Note: the PDK is modified. The flow below ran on IHP SG13G2 with a modified .lib file, in which the cells' delays, pin capacitances and power were randomly rescaled. The results are therefore not those of the original IHP SG13G2. The other PDK files (.lef, .gds, wire RC) are unchanged.

[src/rtl/seq_divider_if.sv]
// Operand/result handshake bundle for seq_divider.
// The master drives operands and out_ready. The slave (the divider) drives the result side.
interface seq_divider_if #(
  parameter int WIDTH = 32
);
  logic             in_valid;
  logic             in_ready;
  logic [WIDTH-1:0] dividend;
  logic [WIDTH-1:0] divisor;
  logic             out_valid;
  logic             out_ready;
  logic [WIDTH-1:0] quotient;
  logic [WIDTH-1:0] remainder;
  logic             div_by_zero;

  modport master (
    output in_valid, dividend, divisor, out_ready,
    input  in_ready, out_valid, quotient, remainder, div_by_zero
  );

  modport slave (
    input  in_valid, dividend, divisor, out_ready,
    output in_ready, out_valid, quotient, remainder, div_by_zero
  );
endinterface

[src/rtl/seq_divider.sv]
// Iterative radix-2 restoring unsigned divider: one quotient bit per clock,
// with valid/ready handshakes on the operand side and the result side.
module seq_divider #(
  parameter int WIDTH = 32
) (
  input  logic         clk,
  input  logic         rst_n,
  seq_divider_if.slave bus
);
  localparam int CW = $clog2(WIDTH + 1);

  typedef enum logic [1:0] {
    IDLE = 2'd0,
    CALC = 2'd1,
    DONE = 2'd2
  } state_e;

  state_e           state_q, state_d;
  logic [WIDTH-1:0] rem_q, rem_d;
  logic [WIDTH-1:0] q_q, q_d;
  logic [WIDTH-1:0] d_q, d_d;
  logic [CW-1:0]    cnt_q, cnt_d;
  logic [WIDTH-1:0] quotient_q, quotient_d;
  logic [WIDTH-1:0] remainder_q, remainder_d;
  logic             dbz_q, dbz_d;
  logic             out_valid_q, out_valid_d;
  logic             in_ready_q, in_ready_d;
  logic [WIDTH:0]   trial_s;
  logic [WIDTH-1:0] rem_next_s;
  logic [WIDTH-1:0] q_next_s;

  // Next-state, restoring-step datapath and handshake control
  always_comb begin
    state_d     = state_q;
    rem_d       = rem_q;
    q_d         = q_q;
    d_d         = d_q;
    cnt_d       = cnt_q;
    quotient_d  = quotient_q;
    remainder_d = remainder_q;
    dbz_d       = dbz_q;
    out_valid_d = out_valid_q;
    in_ready_d  = in_ready_q;

    // The partial remainder is always below the divisor, so it fits in WIDTH bits.
    // Only the trial difference needs the extra bit, which serves as the borrow flag.
    trial_s = {rem_q, q_q[WIDTH-1]} - {1'b0, d_q};
    if (trial_s[WIDTH] == 1'b0) begin
      rem_next_s = trial_s[WIDTH-1:0];
      q_next_s   = {q_q[WIDTH-2:0], 1'b1};
    end else begin
      rem_next_s = {rem_q[WIDTH-2:0], q_q[WIDTH-1]};
      q_next_s   = {q_q[WIDTH-2:0], 1'b0};
    end

    case (state_q)
      IDLE: begin
        if (bus.in_valid == 1'b1) begin
          in_ready_d = 1'b0;
          if (bus.divisor == {WIDTH{1'b0}}) begin
            quotient_d  = {WIDTH{1'b1}};
            remainder_d = bus.dividend;
            dbz_d       = 1'b1;
            out_valid_d = 1'b1;
            state_d     = DONE;
          end else begin
            rem_d   = {WIDTH{1'b0}};
            q_d     = bus.dividend;
            d_d     = bus.divisor;
            cnt_d   = CW'(WIDTH);
            state_d = CALC;
          end
        end else begin
          state_d = IDLE;
        end
      end
      CALC: begin
        rem_d = rem_next_s;
        q_d   = q_next_s;
        cnt_d = cnt_q - CW'(1);
        if (cnt_q == CW'(1)) begin
          quotient_d  = q_next_s;
          remainder_d = rem_next_s;
          dbz_d       = 1'b0;
          out_valid_d = 1'b1;
          state_d     = DONE;
        end else begin
          state_d = CALC;
        end
      end
      DONE: begin
        if (bus.out_ready == 1'b1) begin
          out_valid_d = 1'b0;
          in_ready_d  = 1'b1;
          state_d     = IDLE;
        end else begin
          state_d = DONE;
        end
      end
      default: begin
        out_valid_d = 1'b0;
        in_ready_d  = 1'b1;
        state_d     = IDLE;
      end
    endcase
  end

  // State and datapath registers with synchronous active-low reset
  always_ff @(posedge clk) begin
    if (!rst_n) begin
      state_q     <= IDLE;
      rem_q       <= {WIDTH{1'b0}};
      q_q         <= {WIDTH{1'b0}};
      d_q         <= {WIDTH{1'b0}};
      cnt_q       <= {CW{1'b0}};
      quotient_q  <= {WIDTH{1'b0}};
      remainder_q <= {WIDTH{1'b0}};
      dbz_q       <= 1'b0;
      out_valid_q <= 1'b0;
      in_ready_q  <= 1'b1;
    end else begin
      state_q     <= state_d;
      rem_q       <= rem_d;
      q_q         <= q_d;
      d_q         <= d_d;
      cnt_q       <= cnt_d;
      quotient_q  <= quotient_d;
      remainder_q <= remainder_d;
      dbz_q       <= dbz_d;
      out_valid_q <= out_valid_d;
      in_ready_q  <= in_ready_d;
    end
  end

  assign bus.in_ready    = in_ready_q;
  assign bus.out_valid   = out_valid_q;
  assign bus.quotient    = quotient_q;
  assign bus.remainder   = remainder_q;
  assign bus.div_by_zero = dbz_q;
endmodule

[src/flat_wrapper.sv]
// flat-port wrapper written by rule: the top's interface ports become plain ports
module seq_divider_flat 
#(
  parameter int WIDTH = 32
)
  (clk, rst_n, bus_in_valid, bus_dividend, bus_divisor, bus_out_ready, bus_in_ready, bus_out_valid, bus_quotient, bus_remainder, bus_div_by_zero);
  seq_divider_if #(.WIDTH(WIDTH)) bus_i ();
  input  logic clk;
  input  logic rst_n;
  input wire logic [$bits(bus_i.in_valid)-1:0] bus_in_valid;
  input wire logic [$bits(bus_i.dividend)-1:0] bus_dividend;
  input wire logic [$bits(bus_i.divisor)-1:0] bus_divisor;
  input wire logic [$bits(bus_i.out_ready)-1:0] bus_out_ready;
  output wire logic [$bits(bus_i.in_ready)-1:0] bus_in_ready;
  output wire logic [$bits(bus_i.out_valid)-1:0] bus_out_valid;
  output wire logic [$bits(bus_i.quotient)-1:0] bus_quotient;
  output wire logic [$bits(bus_i.remainder)-1:0] bus_remainder;
  output wire logic [$bits(bus_i.div_by_zero)-1:0] bus_div_by_zero;
  assign bus_i.in_valid = bus_in_valid;
  assign bus_i.dividend = bus_dividend;
  assign bus_i.divisor = bus_divisor;
  assign bus_i.out_ready = bus_out_ready;
  assign bus_in_ready = bus_i.in_ready;
  assign bus_out_valid = bus_i.out_valid;
  assign bus_quotient = bus_i.quotient;
  assign bus_remainder = bus_i.remainder;
  assign bus_div_by_zero = bus_i.div_by_zero;
  seq_divider #(.WIDTH(WIDTH)) u_core (.clk(clk), .rst_n(rst_n), .bus(bus_i));
endmodule
[config.mk]
export PLATFORM = ihp-sg13g2
export DESIGN_NAME = seq_divider_flat
export DESIGN_NICKNAME = d
export VERILOG_FILES = /design/src/rtl/seq_divider_if.sv /design/src/rtl/seq_divider.sv /design/src/flat_wrapper.sv
export SDC_FILE = /design/constraint.sdc
export NUM_CORES = 1
export LEC_CHECK = 0
export BUFFER_PORTS_ARGS = -buffer_cell sg13g2_buf_2
export CAP_MARGIN = 20
export CORE_ASPECT_RATIO = 1.4
export CORE_MARGIN = 25
export CORE_UTILIZATION = 40
export CTS_CLUSTER_DIAMETER = 120
export DETAILED_ROUTE_END_ITERATION = 12
export GPL_ROUTABILITY_DRIVEN = 0
export GPL_TIMING_DRIVEN = 0
export LIB_FILES = /design/modified/sg13g2_stdcell_typ_1p20V_25C.lib
export SYNTH_ARGS = -nofsm -noshare
export SYNTH_HDL_FRONTEND = slang
export SYNTH_SLANG_ARGS = --single-unit
[constraint.sdc]
create_clock -name clk -period 2.7 [get_ports clk]
set_input_delay 0.135 -clock clk [delete_from_list [all_inputs] [get_ports clk]]
set_output_delay 0.135 -clock clk [all_outputs]
set_load 0.1 [all_outputs]
[ihp-sg13g2_excerpts/config.mk]
# Excerpt of ihp-sg13g2/config.mk
# The design's config.mk overrides what is set with ?=.
export DONT_USE_CELLS += \
sg13g2_lgcp_1 \
sg13g2_sighold \
sg13g2_slgcp_1 \
sg13g2_dfrbp_2
export IO_PLACER_V ?= Metal2
export IO_PLACER_H ?= Metal3
export CORE_MARGIN ?= 17.5
export PLACE_DENSITY ?= 0.65
export MIN_ROUTING_LAYER    ?= Metal2
export MAX_ROUTING_LAYER    ?= Metal5
[ihp-sg13g2_excerpts/tech.lef]
# Excerpt of ihp-sg13g2/lef/sg13g2_tech.lef
LAYER Metal2
  TYPE ROUTING ;
  DIRECTION VERTICAL ;
  PITCH 0.48 ;
  WIDTH 0.20 ;
END Metal2
LAYER Metal3
  TYPE ROUTING ;
  DIRECTION HORIZONTAL ;
  PITCH 0.42 ;
  WIDTH 0.20 ;
END Metal3
LAYER Metal4
  TYPE ROUTING ;
  DIRECTION VERTICAL ;
  PITCH 0.48 ;
  WIDTH 0.20 ;
END Metal4
LAYER Metal5
  TYPE ROUTING ;
  DIRECTION HORIZONTAL ;
  PITCH 0.42 ;
  WIDTH 0.20 ;
END Metal5
# Excerpt of ihp-sg13g2/lef/sg13g2_stdcell.lef
SITE CoreSite
  CLASS CORE ;
  SIZE 0.48 BY 3.78 ;
END CoreSite
[ihp-sg13g2_excerpts/setRC.tcl]
# Excerpt of ihp-sg13g2/setRC.tcl
# Resistance in kohm and capacitance in pF, per um of wire. Final timing uses extracted values instead.
set_layer_rc -layer Metal2 -resistance 2.53519E-03 -capacitance 1.69121E-04
set_layer_rc -layer Metal3 -resistance 1.54329E-03 -capacitance 1.82832E-04
set_layer_rc -layer Metal4 -resistance 6.31424E-04 -capacitance 1.66454E-04
set_layer_rc -layer Metal5 -resistance 6.84051E-04 -capacitance 8.57431E-05
set_wire_rc -signal -resistance 2.07259E-03 -capacitance 1.73072E-04
set_wire_rc -clock -resistance 2.48603E-03 -capacitance 1.44812E-04
[ihp-sg13g2_excerpts/modified/cells.lib]
/* modified .lib (not the original values) */
/* Excerpt of the modified library that the flow read. It holds, for a selection of cell families,
   the type with the most instances after synthesis. Some cells of the worst setup path after layout
   are included. Some of that path's arcs have their delay table, with only the index points near
   the path's slews and loads. Where several tables fit an arc's edges, the slowest sets its delay;
   tables that set no delay on this path are left out. Further tables are examples, with their first
   few index points only. Other cells, attributes and tables are omitted. */
/* /design/modified/sg13g2_stdcell_typ_1p20V_25C.lib (modified) */
library (sg13g2_stdcell_typ_1p20V_25C) {
  delay_model : table_lookup;
  capacitive_load_unit (1,pf);
  leakage_power_unit : "1pW";
  time_unit : "1ns";
  voltage_unit : "1V";
  nom_voltage : 1.2;
  power_lut_template (POWER_7x7ds1) {
    variable_1 : input_transition_time;
    variable_2 : total_output_net_capacitance;
  }
  lu_table_template (TIMING_DELAY_7x7ds1) {
    variable_1 : input_net_transition;
    variable_2 : total_output_net_capacitance;
  }
  power_lut_template (passive_POWER_7x1ds1) {
    variable_1 : input_transition_time;
  }
  cell (sg13g2_a21oi_1) {
    area : 9.072;
    cell_leakage_power : 88.1473;
    pin (Y) {
      direction : "output";
      function : "!((A1*A2)+B1)";
      max_capacitance : 0.3;
      internal_power () {
        related_pin : "B1";
        rise_power (POWER_7x7ds1) {
          index_1 ("0.0186, 0.0966, 0.174");
          index_2 ("0.001, 0.0234, 0.039");
          values ( \
            "0.0024914, 0.00298849, 0.00294263", \
            "0.00242536, 0.00271201, 0.00276537", \
            "0.00259645, 0.00262697, 0.00269307" \
          );
        }
      }
    }
    pin (A1) {
      direction : "input";
      capacitance : 0.00298378;
    }
    pin (A2) {
      direction : "input";
      capacitance : 0.003019;
    }
    pin (B1) {
      direction : "input";
      capacitance : 0.00284951;
    }
  }
  cell (sg13g2_a21oi_2) {
    area : 14.5152;
    pin (Y) {
      direction : "output";
      function : "!((A1*A2)+B1)";
      max_capacitance : 0.6;
      timing () {
        related_pin : "A1";
        timing_sense : negative_unate;
        timing_type : combinational;
        cell_rise (TIMING_DELAY_7x7ds1) {
          index_1 ("0.0186, 0.0966");
          index_2 ("0.001, 0.0468");
          values ( \
            "0.051227, 0.214224", \
            "0.0807575, 0.253072" \
          );
        }
      }
    }
    pin (A1) {
      direction : "input";
      capacitance : 0.00575491;
    }
    pin (A2) {
      direction : "input";
      capacitance : 0.00601948;
    }
    pin (B1) {
      direction : "input";
      capacitance : 0.00558371;
    }
  }
  cell (sg13g2_and2_1) {
    area : 9.072;
    cell_leakage_power : 187.15;
    pin (X) {
      direction : "output";
      function : "(A*B)";
      max_capacitance : 0.3;
      timing () {
        related_pin : "A";
        timing_sense : positive_unate;
        timing_type : combinational;
        cell_rise (TIMING_DELAY_7x7ds1) {
          index_1 ("0.0186, 0.0966, 0.174");
          index_2 ("0.001, 0.0234, 0.039");
          values ( \
            "0.0636456, 0.129679, 0.171634", \
            "0.0945477, 0.161515, 0.203397", \
            "0.114827, 0.182587, 0.224686" \
          );
        }
      }
    }
    pin (A) {
      direction : "input";
      capacitance : 0.00241543;
    }
    pin (B) {
      direction : "input";
      capacitance : 0.00240931;
    }
  }
  cell (sg13g2_buf_1) {
    area : 7.2576;
    cell_leakage_power : 179.817;
    pin (X) {
      direction : "output";
      function : "A";
      max_capacitance : 0.3;
    }
    pin (A) {
      direction : "input";
      capacitance : 0.00287451;
    }
  }
  cell (sg13g2_buf_2) {
    area : 9.072;
    pin (X) {
      direction : "output";
      function : "A";
      max_capacitance : 0.6;
      timing () {
        related_pin : "A";
        timing_sense : positive_unate;
        timing_type : combinational;
        cell_fall (TIMING_DELAY_7x7ds1) {
          index_1 ("0.0186, 0.0966");
          index_2 ("0.001, 0.0468");
          values ( \
            "0.0451753, 0.0907003", \
            "0.0720232, 0.11851" \
          );
        }
      }
    }
    pin (A) {
      direction : "input";
      capacitance : 0.00332646;
    }
  }
  cell (sg13g2_dfrbpq_1) {
    area : 48.9888;
    cell_leakage_power : 607.514;
    pin (Q) {
      direction : "output";
      function : "IQ";
      max_capacitance : 0.3;
      timing () {
        related_pin : "CLK";
        timing_sense : non_unate;
        timing_type : rising_edge;
        cell_fall (TIMING_DELAY_7x7ds1) {
          index_1 ("0.0186, 0.0966");
          index_2 ("0.001, 0.0234");
          values ( \
            "0.104914, 0.1422", \
            "0.130488, 0.16786" \
          );
        }
      }
    }
    pin (CLK) {
      direction : "input";
      capacitance : 0.00293586;
      internal_power () {
        rise_power (passive_POWER_7x1ds1) {
          index_1 ("0.0186, 0.0966");
          values ( \
            "0.0141399, 0.0136454" \
          );
        }
      }
    }
    pin (D) {
      direction : "input";
      capacitance : 0.0015048;
    }
    pin (RESET_B) {
      direction : "input";
      capacitance : 0.00539186;
    }
    ff (IQ,IQN) {
      clear : "RESET_B'";
      clocked_on : "CLK";
      next_state : "D";
    }
  }
  cell (sg13g2_inv_1) {
    area : 5.4432;
    cell_leakage_power : 76.2339;
    pin (Y) {
      direction : "output";
      function : "!(A)";
      max_capacitance : 0.3;
      timing () {
        related_pin : "A";
        timing_sense : negative_unate;
        timing_type : combinational;
        cell_rise (TIMING_DELAY_7x7ds1) {
          index_1 ("0.0186, 0.0966");
          index_2 ("0.001, 0.0234, 0.039");
          values ( \
            "0.0203591, 0.0840479, 0.126856", \
            "0.0394351, 0.126105, 0.170619" \
          );
        }
      }
    }
    pin (A) {
      direction : "input";
      capacitance : 0.0031542;
    }
  }
  cell (sg13g2_mux2_1) {
    area : 18.144;
    cell_leakage_power : 187.218;
    pin (X) {
      direction : "output";
      function : "(!S*A0)+(S*A1)";
      max_capacitance : 0.3;
      timing () {
        related_pin : "S";
        timing_sense : negative_unate;
        timing_type : combinational;
        when : "(A0 * !A1)";
        cell_fall (TIMING_DELAY_7x7ds1) {
          index_1 ("0.0186, 0.0966");
          index_2 ("0.001, 0.0234");
          values ( \
            "0.151082, 0.223106", \
            "0.187471, 0.259417" \
          );
        }
      }
    }
    pin (A0) {
      direction : "input";
      capacitance : 0.00250249;
    }
    pin (A1) {
      direction : "input";
      capacitance : 0.00259615;
    }
    pin (S) {
      direction : "input";
      capacitance : 0.00454528;
    }
  }
  cell (sg13g2_nand2_1) {
    area : 7.2576;
    cell_leakage_power : 102.369;
    pin (Y) {
      direction : "output";
      function : "!(A*B)";
      max_capacitance : 0.3;
      internal_power () {
        related_pin : "B";
        rise_power (POWER_7x7ds1) {
          index_1 ("0.0186, 0.0966");
          index_2 ("0.001, 0.0234, 0.039");
          values ( \
            "0.00212915, 0.00229019, 0.00226325", \
            "0.00196264, 0.0021416, 0.00214727" \
          );
        }
      }
    }
    pin (A) {
      direction : "input";
      capacitance : 0.00395372;
    }
    pin (B) {
      direction : "input";
      capacitance : 0.00408002;
    }
  }
  cell (sg13g2_nand2_2) {
    area : 10.8864;
    pin (Y) {
      direction : "output";
      function : "!(A*B)";
      max_capacitance : 0.6;
      timing () {
        related_pin : "B";
        timing_sense : negative_unate;
        timing_type : combinational;
        cell_fall (TIMING_DELAY_7x7ds1) {
          index_1 ("0.0186, 0.0966");
          index_2 ("0.001, 0.0468");
          values ( \
            "0.0335398, 0.133185", \
            "0.0573555, 0.170153" \
          );
        }
      }
    }
    pin (A) {
      direction : "input";
      capacitance : 0.00766052;
    }
    pin (B) {
      direction : "input";
      capacitance : 0.00782699;
    }
  }
  cell (sg13g2_nor2_1) {
    area : 7.2576;
    cell_leakage_power : 67.168;
    pin (Y) {
      direction : "output";
      function : "!(A+B)";
      max_capacitance : 0.3;
      timing () {
        related_pin : "A";
        timing_sense : negative_unate;
        timing_type : combinational;
        cell_rise (TIMING_DELAY_7x7ds1) {
          index_1 ("0.0186, 0.0966");
          index_2 ("0.001, 0.0234, 0.039");
          values ( \
            "0.0276856, 0.114125, 0.173379", \
            "0.043303, 0.134666, 0.19412" \
          );
        }
      }
    }
    pin (A) {
      direction : "input";
      capacitance : 0.0040441;
    }
    pin (B) {
      direction : "input";
      capacitance : 0.00388235;
    }
  }
  cell (sg13g2_o21ai_1) {
    area : 9.072;
    cell_leakage_power : 149.435;
    pin (Y) {
      direction : "output";
      function : "!((A1+A2)*B1)";
      max_capacitance : 0.3;
      timing () {
        related_pin : "A1";
        timing_sense : negative_unate;
        timing_type : combinational;
        cell_rise (TIMING_DELAY_7x7ds1) {
          index_1 ("0.0966, 0.174, 0.3294");
          index_2 ("0.001, 0.0234");
          values ( \
            "0.086767, 0.232989", \
            "0.103634, 0.258226", \
            "0.127564, 0.304414" \
          );
        }
      }
    }
    pin (A1) {
      direction : "input";
      capacitance : 0.00404586;
    }
    pin (A2) {
      direction : "input";
      capacitance : 0.00400872;
    }
    pin (B1) {
      direction : "input";
      capacitance : 0.00385156;
    }
  }
  cell (sg13g2_or2_1) {
    area : 9.072;
    cell_leakage_power : 156.257;
    pin (X) {
      direction : "output";
      function : "(A+B)";
      max_capacitance : 0.3;
      timing () {
        related_pin : "A";
        timing_sense : positive_unate;
        timing_type : combinational;
        cell_rise (TIMING_DELAY_7x7ds1) {
          index_1 ("0.0186, 0.0966, 0.174");
          index_2 ("0.001, 0.0234, 0.039");
          values ( \
            "0.043966, 0.095426, 0.129304", \
            "0.0729537, 0.124822, 0.158741", \
            "0.0916477, 0.144194, 0.178081" \
          );
        }
      }
    }
    pin (A) {
      direction : "input";
      capacitance : 0.00318469;
    }
    pin (B) {
      direction : "input";
      capacitance : 0.00296328;
    }
  }
  cell (sg13g2_tiehi) {
    area : 7.2576;
    cell_leakage_power : 94.6477;
    pin (L_HI) {
      direction : "output";
      function : "1";
    }
  }
  cell (sg13g2_xnor2_1) {
    area : 14.5152;
    cell_leakage_power : 260.988;
    pin (Y) {
      direction : "output";
      function : "!(A^B)";
      max_capacitance : 0.3;
      timing () {
        related_pin : "B";
        timing_sense : non_unate;
        timing_type : combinational;
        cell_rise (TIMING_DELAY_7x7ds1) {
          index_1 ("0.0186, 0.0966, 0.174, 0.3294");
          index_2 ("0.001, 0.0234, 0.039");
          values ( \
            "0.0372406, 0.142366, 0.213484", \
            "0.0595969, 0.170816, 0.242163", \
            "0.0736178, 0.197893, 0.270005", \
            "0.0925943, 0.245293, 0.324063" \
          );
        }
      }
    }
    pin (A) {
      direction : "input";
      capacitance : 0.00663371;
    }
    pin (B) {
      direction : "input";
      capacitance : 0.00600421;
    }
  }
}
Results with the modified .lib:
# --- Word-level counts from Yosys, hierarchy flattened ---
# Cells that the tools add are included.
word_totals:
  rom_bits: 0
  ramBits: 0
  in_bits: 68
  latchBits: 0
  n_memories: 0
  regBits: 171
op_classes:
  shifts: 0
  n_addsub: 2
  n_reduce_logical: 8
  n_div: 0
  n_eq_ne: 8
  order_cmp: 0
  bitwise: 2
  mux: 34
  mul: 0
op_table:
  columns: ["operator", "n"]
  rows:
  - ["32-bit 2-to-1 mux", 11]
  - ["32-bit one-hot mux with 2 select lines", 4]
  - ["33-bit by 32-bit subtractor with 33-bit output", 1]
  - ["32-bit logical NOT", 1]
  - ["6-bit 2-to-1 mux", 2]
  - ["6-bit one-hot mux with 2 select lines", 1]
  - ["3-bit AND reduction", 3]
  - ["1-bit 2-to-1 mux", 8]
  - ["2-bit 2-to-1 mux", 4]
  - ["4-bit AND reduction", 2]
  - ["6-bit by 1-bit equality test with 1-bit output, second input constant", 1]
  - ["2-bit inequality test, second input constant", 3]
  - ["1-bit one-hot mux with 3 select lines", 2]
  - ["2-bit one-hot mux with 3 select lines", 1]
  - ["6-bit by 1-bit subtractor with 6-bit output, second input constant", 1]
  - ["2-bit by 1-bit inequality test with 1-bit output, second input constant", 2]
  - ["2-bit by 1-bit equality test with 1-bit output, second input constant", 1]
  - ["2-bit equality test, second input constant", 1]
  - ["2-bit logical NOT", 1]
  - ["1-bit inverter", 2]
  - ["1-bit one-hot mux with 2 select lines", 1]
  - ["2-bit nonzero test", 1]

# --- Logic depth before layout (Yosys ltp) ---
depth:
  depth_word: 4
  ltp_mapped: 16

# --- Least setup slack after synthesis ---
# Ideal clock, no wire load.
synth_timing:
  path_kind: "register to register"
  from: "register u_core.d_q[1]"
  to: "register u_core.rem_q[27]"
  n_path_buf: 2
  period_less_slack_ns: 1.983
  setup_slack_ns: 0.717
  arrival_ns: 1.895
  stages_incl_launch_ff: 14
  setup_time_ns: 0.088
  t_required_ns: 2.612
  cell_sequence: "dfrbpq_1 > nand2b_1 > a221oi_1 > o21ai_1 > a21oi_2 > o21ai_1 > nand4_1 > mux2_1 > buf_4 > nor2_2 > buf_4 > nor4_1 > mux2_1 > a21oi_1"
synth_via:
  elab_chain_cells: 3
synth_rtl:
  columns: ["element", "line_no", "source"]
  rows:
  - ["start, declared", "seq_divider.sv:21", "logic [WIDTH-1:0] d_q, d_d;"]
  - ["start signal, assigned", "seq_divider.sv:114", "d_q <= {WIDTH{1'b0}};"]
  - ["33-bit by 32-bit subtractor with 33-bit output", "seq_divider.sv:47", "trial_s = {rem_q, q_q[WIDTH-1]} - {1'b0, d_q};"]
  - ["32-bit 2-to-1 mux", "seq_divider.sv:48", "if (trial_s[WIDTH] == 1'b0) begin"]
  - ["32-bit one-hot mux with 2 select lines", "seq_divider.sv:56", "case (state_q)"]
  - ["end signal, assigned", "seq_divider.sv:112", "rem_q <= {WIDTH{1'b0}};"]
  - ["end signal, assigned", "seq_divider.sv:123", "rem_q <= rem_d;"]
  - ["end, declared", "seq_divider.sv:19", "logic [WIDTH-1:0] rem_q, rem_d;"]
# No other way between the ends.
# A chain may end at the register's enable or synchronous reset.

# --- Worst setup path after layout ---
layout_timing:
  from: "register u_core.d_q[1]"
  to: "register u_core.rem_q[28]"
# The elaborated chain is that of the path after synthesis.

# --- Use of the excerpt's cells after synthesis ---
synth_cells_by_type:
  columns: ["cell_type", "n", "area_um2"]
  rows:
  - ["a21oi_1", 177, 1605.7]
  - ["dfrbpq_1", 171, 8377.1]
  - ["nand2_1", 168, 1219.3]
  - ["nor2_1", 106, 769.3]
  - ["o21ai_1", 96, 870.9]
  - ["buf_1", 91, 660.4]
  - ["inv_1", 40, 217.7]
  - ["and2_1", 35, 317.5]
  - ["xnor2_1", 32, 464.5]
  - ["a21oi_2", 28, 406.4]
  - ["mux2_1", 9, 163.3]
  - ["nand2_2", 9, 98.0]
  - ["or2_1", 8, 72.6]
  - ["buf_2", 3, 27.2]
  - ["tiehi", 1, 7.3]
  - ["other types (21)", 353, 3759.1]
  - ["total", 1327, 19036.4]

# --- Worst setup path after layout, arc by arc ---
# Extracted parasitics: loads include the wires, and delays are computed at the effective capacitance, not at the whole load.
layout_launch:
  path_kind: "register to register"
  launch_clock_arrival_ns: 0.2960
layout_path_arcs:
  columns: ["cell_type", "pins", "edge_in_out", "input_wire_delay_ns", "input_slew_ns", "fanout", "output_load_pF", "cell_delay_ns", "out_arrival_ns"]
  rows:
  - ["dfrbpq_1", "CLK -> Q", "rise -> fall", 0.0000, 0.0219, 4, 0.0210, 0.1392, 0.4352]
  - ["nand2b_1", "A_N -> Y", "fall -> fall", 0.0002, 0.0491, 2, 0.0082, 0.1061, 0.5415]
  - ["a221oi_1", "B1 -> Y", "fall -> rise", 0.0001, 0.0638, 3, 0.0153, 0.2878, 0.8294]
  - ["o21ai_1", "A1 -> Y", "rise -> fall", 0.0001, 0.2977, 4, 0.0205, 0.2060, 1.0355]
  - ["a21oi_2", "A2 -> Y", "fall -> rise", 0.0003, 0.1547, 4, 0.0234, 0.1959, 1.2317]
  - ["o21ai_1", "A2 -> Y", "rise -> fall", 0.0005, 0.1527, 1, 0.0043, 0.0809, 1.3131]
  - ["buf_2", "A -> X", "fall -> fall", 0.0000, 0.0498, 2, 0.0264, 0.0808, 1.3940]
  - ["nand4_1", "C -> Y", "fall -> rise", 0.0010, 0.0391, 1, 0.0034, 0.0488, 1.4439]
  - ["buf_1", "A -> X", "rise -> rise", 0.0000, 0.0607, 2, 0.0105, 0.0708, 1.5147]
  - ["mux2_1", "S -> X", "rise -> fall", 0.0001, 0.0386, 1, 0.0058, 0.1758, 1.6906]
  - ["buf_4", "A -> X", "fall -> fall", 0.0000, 0.0456, 5, 0.0480, 0.0796, 1.7703]
  - ["buf_16", "A -> X", "fall -> fall", 0.0006, 0.0375, 3, 0.0268, 0.0566, 1.8276]
  - ["buf_1", "A -> X", "fall -> fall", 0.0003, 0.0160, 8, 0.0743, 0.1614, 1.9893]
  - ["buf_8", "A -> X", "fall -> fall", 0.0027, 0.1728, 3, 0.0130, 0.0954, 2.0874]
  - ["buf_1", "A -> X", "fall -> fall", 0.0001, 0.0199, 8, 0.0585, 0.1363, 2.2238]
  - ["o21ai_1", "A1 -> Y", "fall -> rise", 0.0033, 0.1371, 1, 0.0117, 0.1675, 2.3947]
  - ["xnor2_1", "B -> Y", "rise -> rise", 0.0002, 0.1420, 1, 0.0096, 0.1134, 2.5083]
  - ["nand2_2", "B -> Y", "rise -> fall", 0.0001, 0.0950, 2, 0.0149, 0.0908, 2.5992]
  - ["a21oi_2", "A1 -> Y", "fall -> rise", 0.0001, 0.0883, 1, 0.0036, 0.0872, 2.6865]
layout_path_end:
  arrival_ns: 2.6865
  t_required_ns: 2.9021
  setup_slack_ns: 0.2156

Results with the modified .lib:
==> summary.txt <==
GRT
  – First-pass GRT wire length: 75.3 mm
  – Antenna violations before repair: 0
  – Number of global-route vias before repair: 10.4k
  – Grt total ovfl: 0
  – GRT Overall Usage: 9.39%
  – Largest net degree at the start of global routing: 17

Route
  – Remaining routing DRC violations: 0
  – Routed vias/inst: 5.93
  – Final wirelength: 51.5 mm
  – Post-route ant nets: 0
  – Wire per inst: 28.6 um
  – Detailed Route Iter0 Violations: 687
  – Detailed Routing Iterations Pass 1: 4
  – Total number of vias: 10.7k

Place
  – DP Worst Slack: -0.119 ns
  – Port buffer count: 133
  – Post-DP HPWL: 42.7 mm

Timing
  – Slew @ Worst Pin: 0.399 ns
  – WHS: 0.0182 ns
  – Crit share post-route: 92.0%
  – Final hold vios: 0
  – Final Slew Violations: 0
  – Fmax: 403 MHz
  – Final Critical Period: 2.48 ns
  – Final Setup Violations: 0
  – Final worst setup slack: 0.216 ns
  – RSZ-0062 raised after global routing: false
  – Clock skew: 0.00735 ns
  – Relative slew slack: 84.1%
  – Pins over their fanout limit: 1

Yosys
  – Main synth FF type: dfrbpq_1
  – Yosys warns: 1
  – Syn Area/Cell: 14.3 um^2
  – Mapped Cells: 1327
  – Yosys top cell area share: 44.0%
  – Yosys top cell by area: dfrbpq_1
  – Synthesized area: 19000 um^2
  – Leading post-synthesis cells by cell area: dfrbpq_1, a21oi_1, nand2_1, o21ai_1, nor3_1
  – Register area share after synthesis: 44.0%
  – Seq cells post-synth: 171
  – Cell variety after synth: 36

Worst hold path
  – HP Class: in2reg
  – Hold path cells: 3
  – Worst min-delay path startpoint: bus_divisor[30]
  – Hold EP: u_core.d_q[30]$_SDFFE_PN0P_

Floorplan
  – # Taps: 0
  – Die W: 234 um
  – Area of the die: 72200 um^2
  – # IOs: 135
  – Initial core utilization: 40.9%
  – Core ar.: 46600 um^2
  – Row count: 67
  – Die height: 308 um

Pwr
  – Total power draw: 0.0122 W
  – Leakage Power: 2360 nW
  – Power Density: 505 nW/um^2
  – VDD IR max: 26.8 mV

Critical path
  – Required time of the critical path: 2.90 ns
  – CP max stage cell: a221oi_1
  – FF-to-FF Start: u_core.d_q[1]$_SDFFE_PN0P_
  – Buf+Inv Stages, Crit Path: 7
  – Type of origin of the critical path: register
  – Critical path type: reg2reg
  – Arrival @ worst endpoint: 2.69 ns
  – CP Cell Sequence: nand2b_1 -> a221oi_1 -> o21ai_1 -> a21oi_2 -> o21ai_1 -> buf_2 -> nand4_1 -> buf_1 -> mux2_1 -> buf_4 -> buf_16 -> buf_1 -> buf_8 -> buf_1 -> o21ai_1 -> xnor2_1 -> nand2_2 -> a21oi_2
  – Worst reg2reg setup slack: 0.22 ns
  – Worst setup EP type: register
  – Crit Path Max Fanout: 8
  – Worst reg2reg endpoint: u_core.rem_q[28]$_SDFFE_PN0P_
  – Cell family contributing the most delay on the critical path: compound AO/OA/AOI/OAI gates
  – Worst-case reg-to-reg path depth: 18
  – Crit-path max cell delay: 0.29 ns

Job
  – Maxcap violations: 0

Clocking
  – Clock-pin slew on the worst setup and hold paths: 0.02 ns
  – Sinks on Clock Net: 171
  – CTS tree: done
  – Clock latency on the worst-skew pair: 0.30 ns
  – H-tree levels: 5
  – CTS buffer count: 49
  – CTS Buffer Depth: 3
  – Root buffer cell: buf_8

Run status
  – Status: finished, violations left
  – Failing checks: fanout limit

Layout
  – Share of cells above drive strength 1: 13.1%
  – Final core occ: 51.8%
  – Area grow syn2layout: 26.7%
  – Nets: 1859
  – ANT cells: 0
==> metrics by stage <==
step	std cells	cell area [um^2]	setup TNS [ns]
2_1_floorplan	1497	20300	0
3_3_place_gp	1630	21500	0
3_5_place_dp	1705	22000	-1.73
4_1_cts	1793	24000	0
5_1_grt	1800	24100	0
6_report	1800	24100	0
==> tightest hold or removal path: cells and delay by family <==
| family | cells | cell delay, ns |
|---|---|---|
| and+or+nand+nor | 1 | 0.03 |
| AOI/OAI and AO/OA | 1 | 0.06 |
| buffers and inverters | 1 | 0.05 |
==> per-layer routing <==
layer | wire length [um] | track usage [%] | part of all wire (%) | vias up
Metal3 | 21200 | 13.6 | 41 | 357
Metal1 | - | - | - | 5440
Metal4 | 3130 | 0.568 | 6.1 | 6
Metal2 | 27200 | 24.6 | 53 | 4869
Metal5 | 48 | 0 | 0.093 | -
==> state kept, by name (all words and copies together), names as in the netlist <==
signal / flops
u_core.cnt_q: 6
u_core.bus.div_by_zero: 1
u_core.d_q: 32
u_core.q_q: 32
u_core.bus.remainder: 32
u_core.state_q: 2
u_core.rem_q: 32
u_core.bus.in_ready: 1
u_core.bus.out_valid: 1
u_core.bus.quotient: 32
==> area by class of cell <==
| type | instances | area, um^2 |
|---|---|---|
| tie | 171 | 1240 |
| inverter | 40 | 218 |
| sequential | 171 | 8380 |
| clock buffer | 49 | 1500 |
| clock inverter | 11 | 59.9 |
| buffer | 102 | 905 |
| timing repair buffer | 243 | 2280 |
| multi-input combinational | 1013 | 9530 |
| fill | 2778 | 22400 |
==> timing repair <==
item,CTS,global route
setup buffers,2,2
gates cloned,0,0
setup endpoints to repair,21,19
hold buffers,26,4
resized for setup,0,1
pin swaps,1,1
endpoints found under the hold margin,26,4
==> worst max path at each step <==
stage                                     startpoint                             to  slack [ns]  cells after the start
after global routing      u_core.d_q[1]$_SDFFE_PN0P_  u_core.rem_q[18]$_SDFFE_PN0P_        0.02                     18
after floorplan           u_core.d_q[1]$_SDFFE_PN0P_  u_core.rem_q[27]$_SDFFE_PN0P_        0.72                     13
after CTS                 u_core.d_q[1]$_SDFFE_PN0P_  u_core.rem_q[28]$_SDFFE_PN0P_        0.04                     17
final                     u_core.d_q[1]$_SDFFE_PN0P_  u_core.rem_q[28]$_SDFFE_PN0P_        0.22                     18
after detailed placement  u_core.d_q[1]$_SDFFE_PN0P_  u_core.rem_q[28]$_SDFFE_PN0P_       -0.12                     16
after global placement    u_core.d_q[0]$_SDFFE_PN0P_  u_core.rem_q[17]$_SDFFE_PN0P_        0.15                     14
==> cells in the final DEF, fill, tap and decap left out, types with 23 or more instances in the layout <==
master	instances
nand3_1	31
buf_8	34
buf_1	170
nor2_1	106
nand2_1	168
a21oi_2	28
nor2b_1	38
nor4_1	23
dlygate4sd3_1	30
tiehi	171
dfrbpq_1	171
xnor2_1	32
inv_1	51
and2_1	35
nor3_1	86
o21ai_1	96
nand2b_1	73
a21oi_1	177
buf_2	137
==> Yosys cell counts, types with 32 or more instances <==
library cell,instances
a21oi_1,177
and2_1,35
buf_1,91
dfrbpq_1,171
inv_1,40
nand2_1,168
nand2b_1,74
nor2_1,106
nor2b_1,38
nor3_1,86
o21ai_1,96
xnor2_1,32
==> kinds of logic (layout without fill, tap and decap cells) <==
| family | Yosys count | after routing | share of synthesized area (%) |
|---|---|---|---|
| multiplexers | 9 | 9 | 0.858 |
| other | 1 | 171 | 0.0381 |
| AND/OR/NAND/NOR | 621 | 621 | 28.1 |
| buffers and inverters | 142 | 445 | 5.90 |
| flip-flops | 171 | 171 | 44.0 |
| AO/OA/AOI/OAI | 340 | 340 | 17.8 |
| XOR/XNOR | 43 | 43 | 3.28 |
==> report_power, final <==
| part | switching, W | internal (W) |
|---|---|---|
| logic | 0.00246 | 0.00176 |
| clock network | 0.000970 | 0.00200 |
| registers | 0.000176 | 0.00481 |
| total | 0.00360 | 0.00857 |
Power figures use the tool's default switching activity.
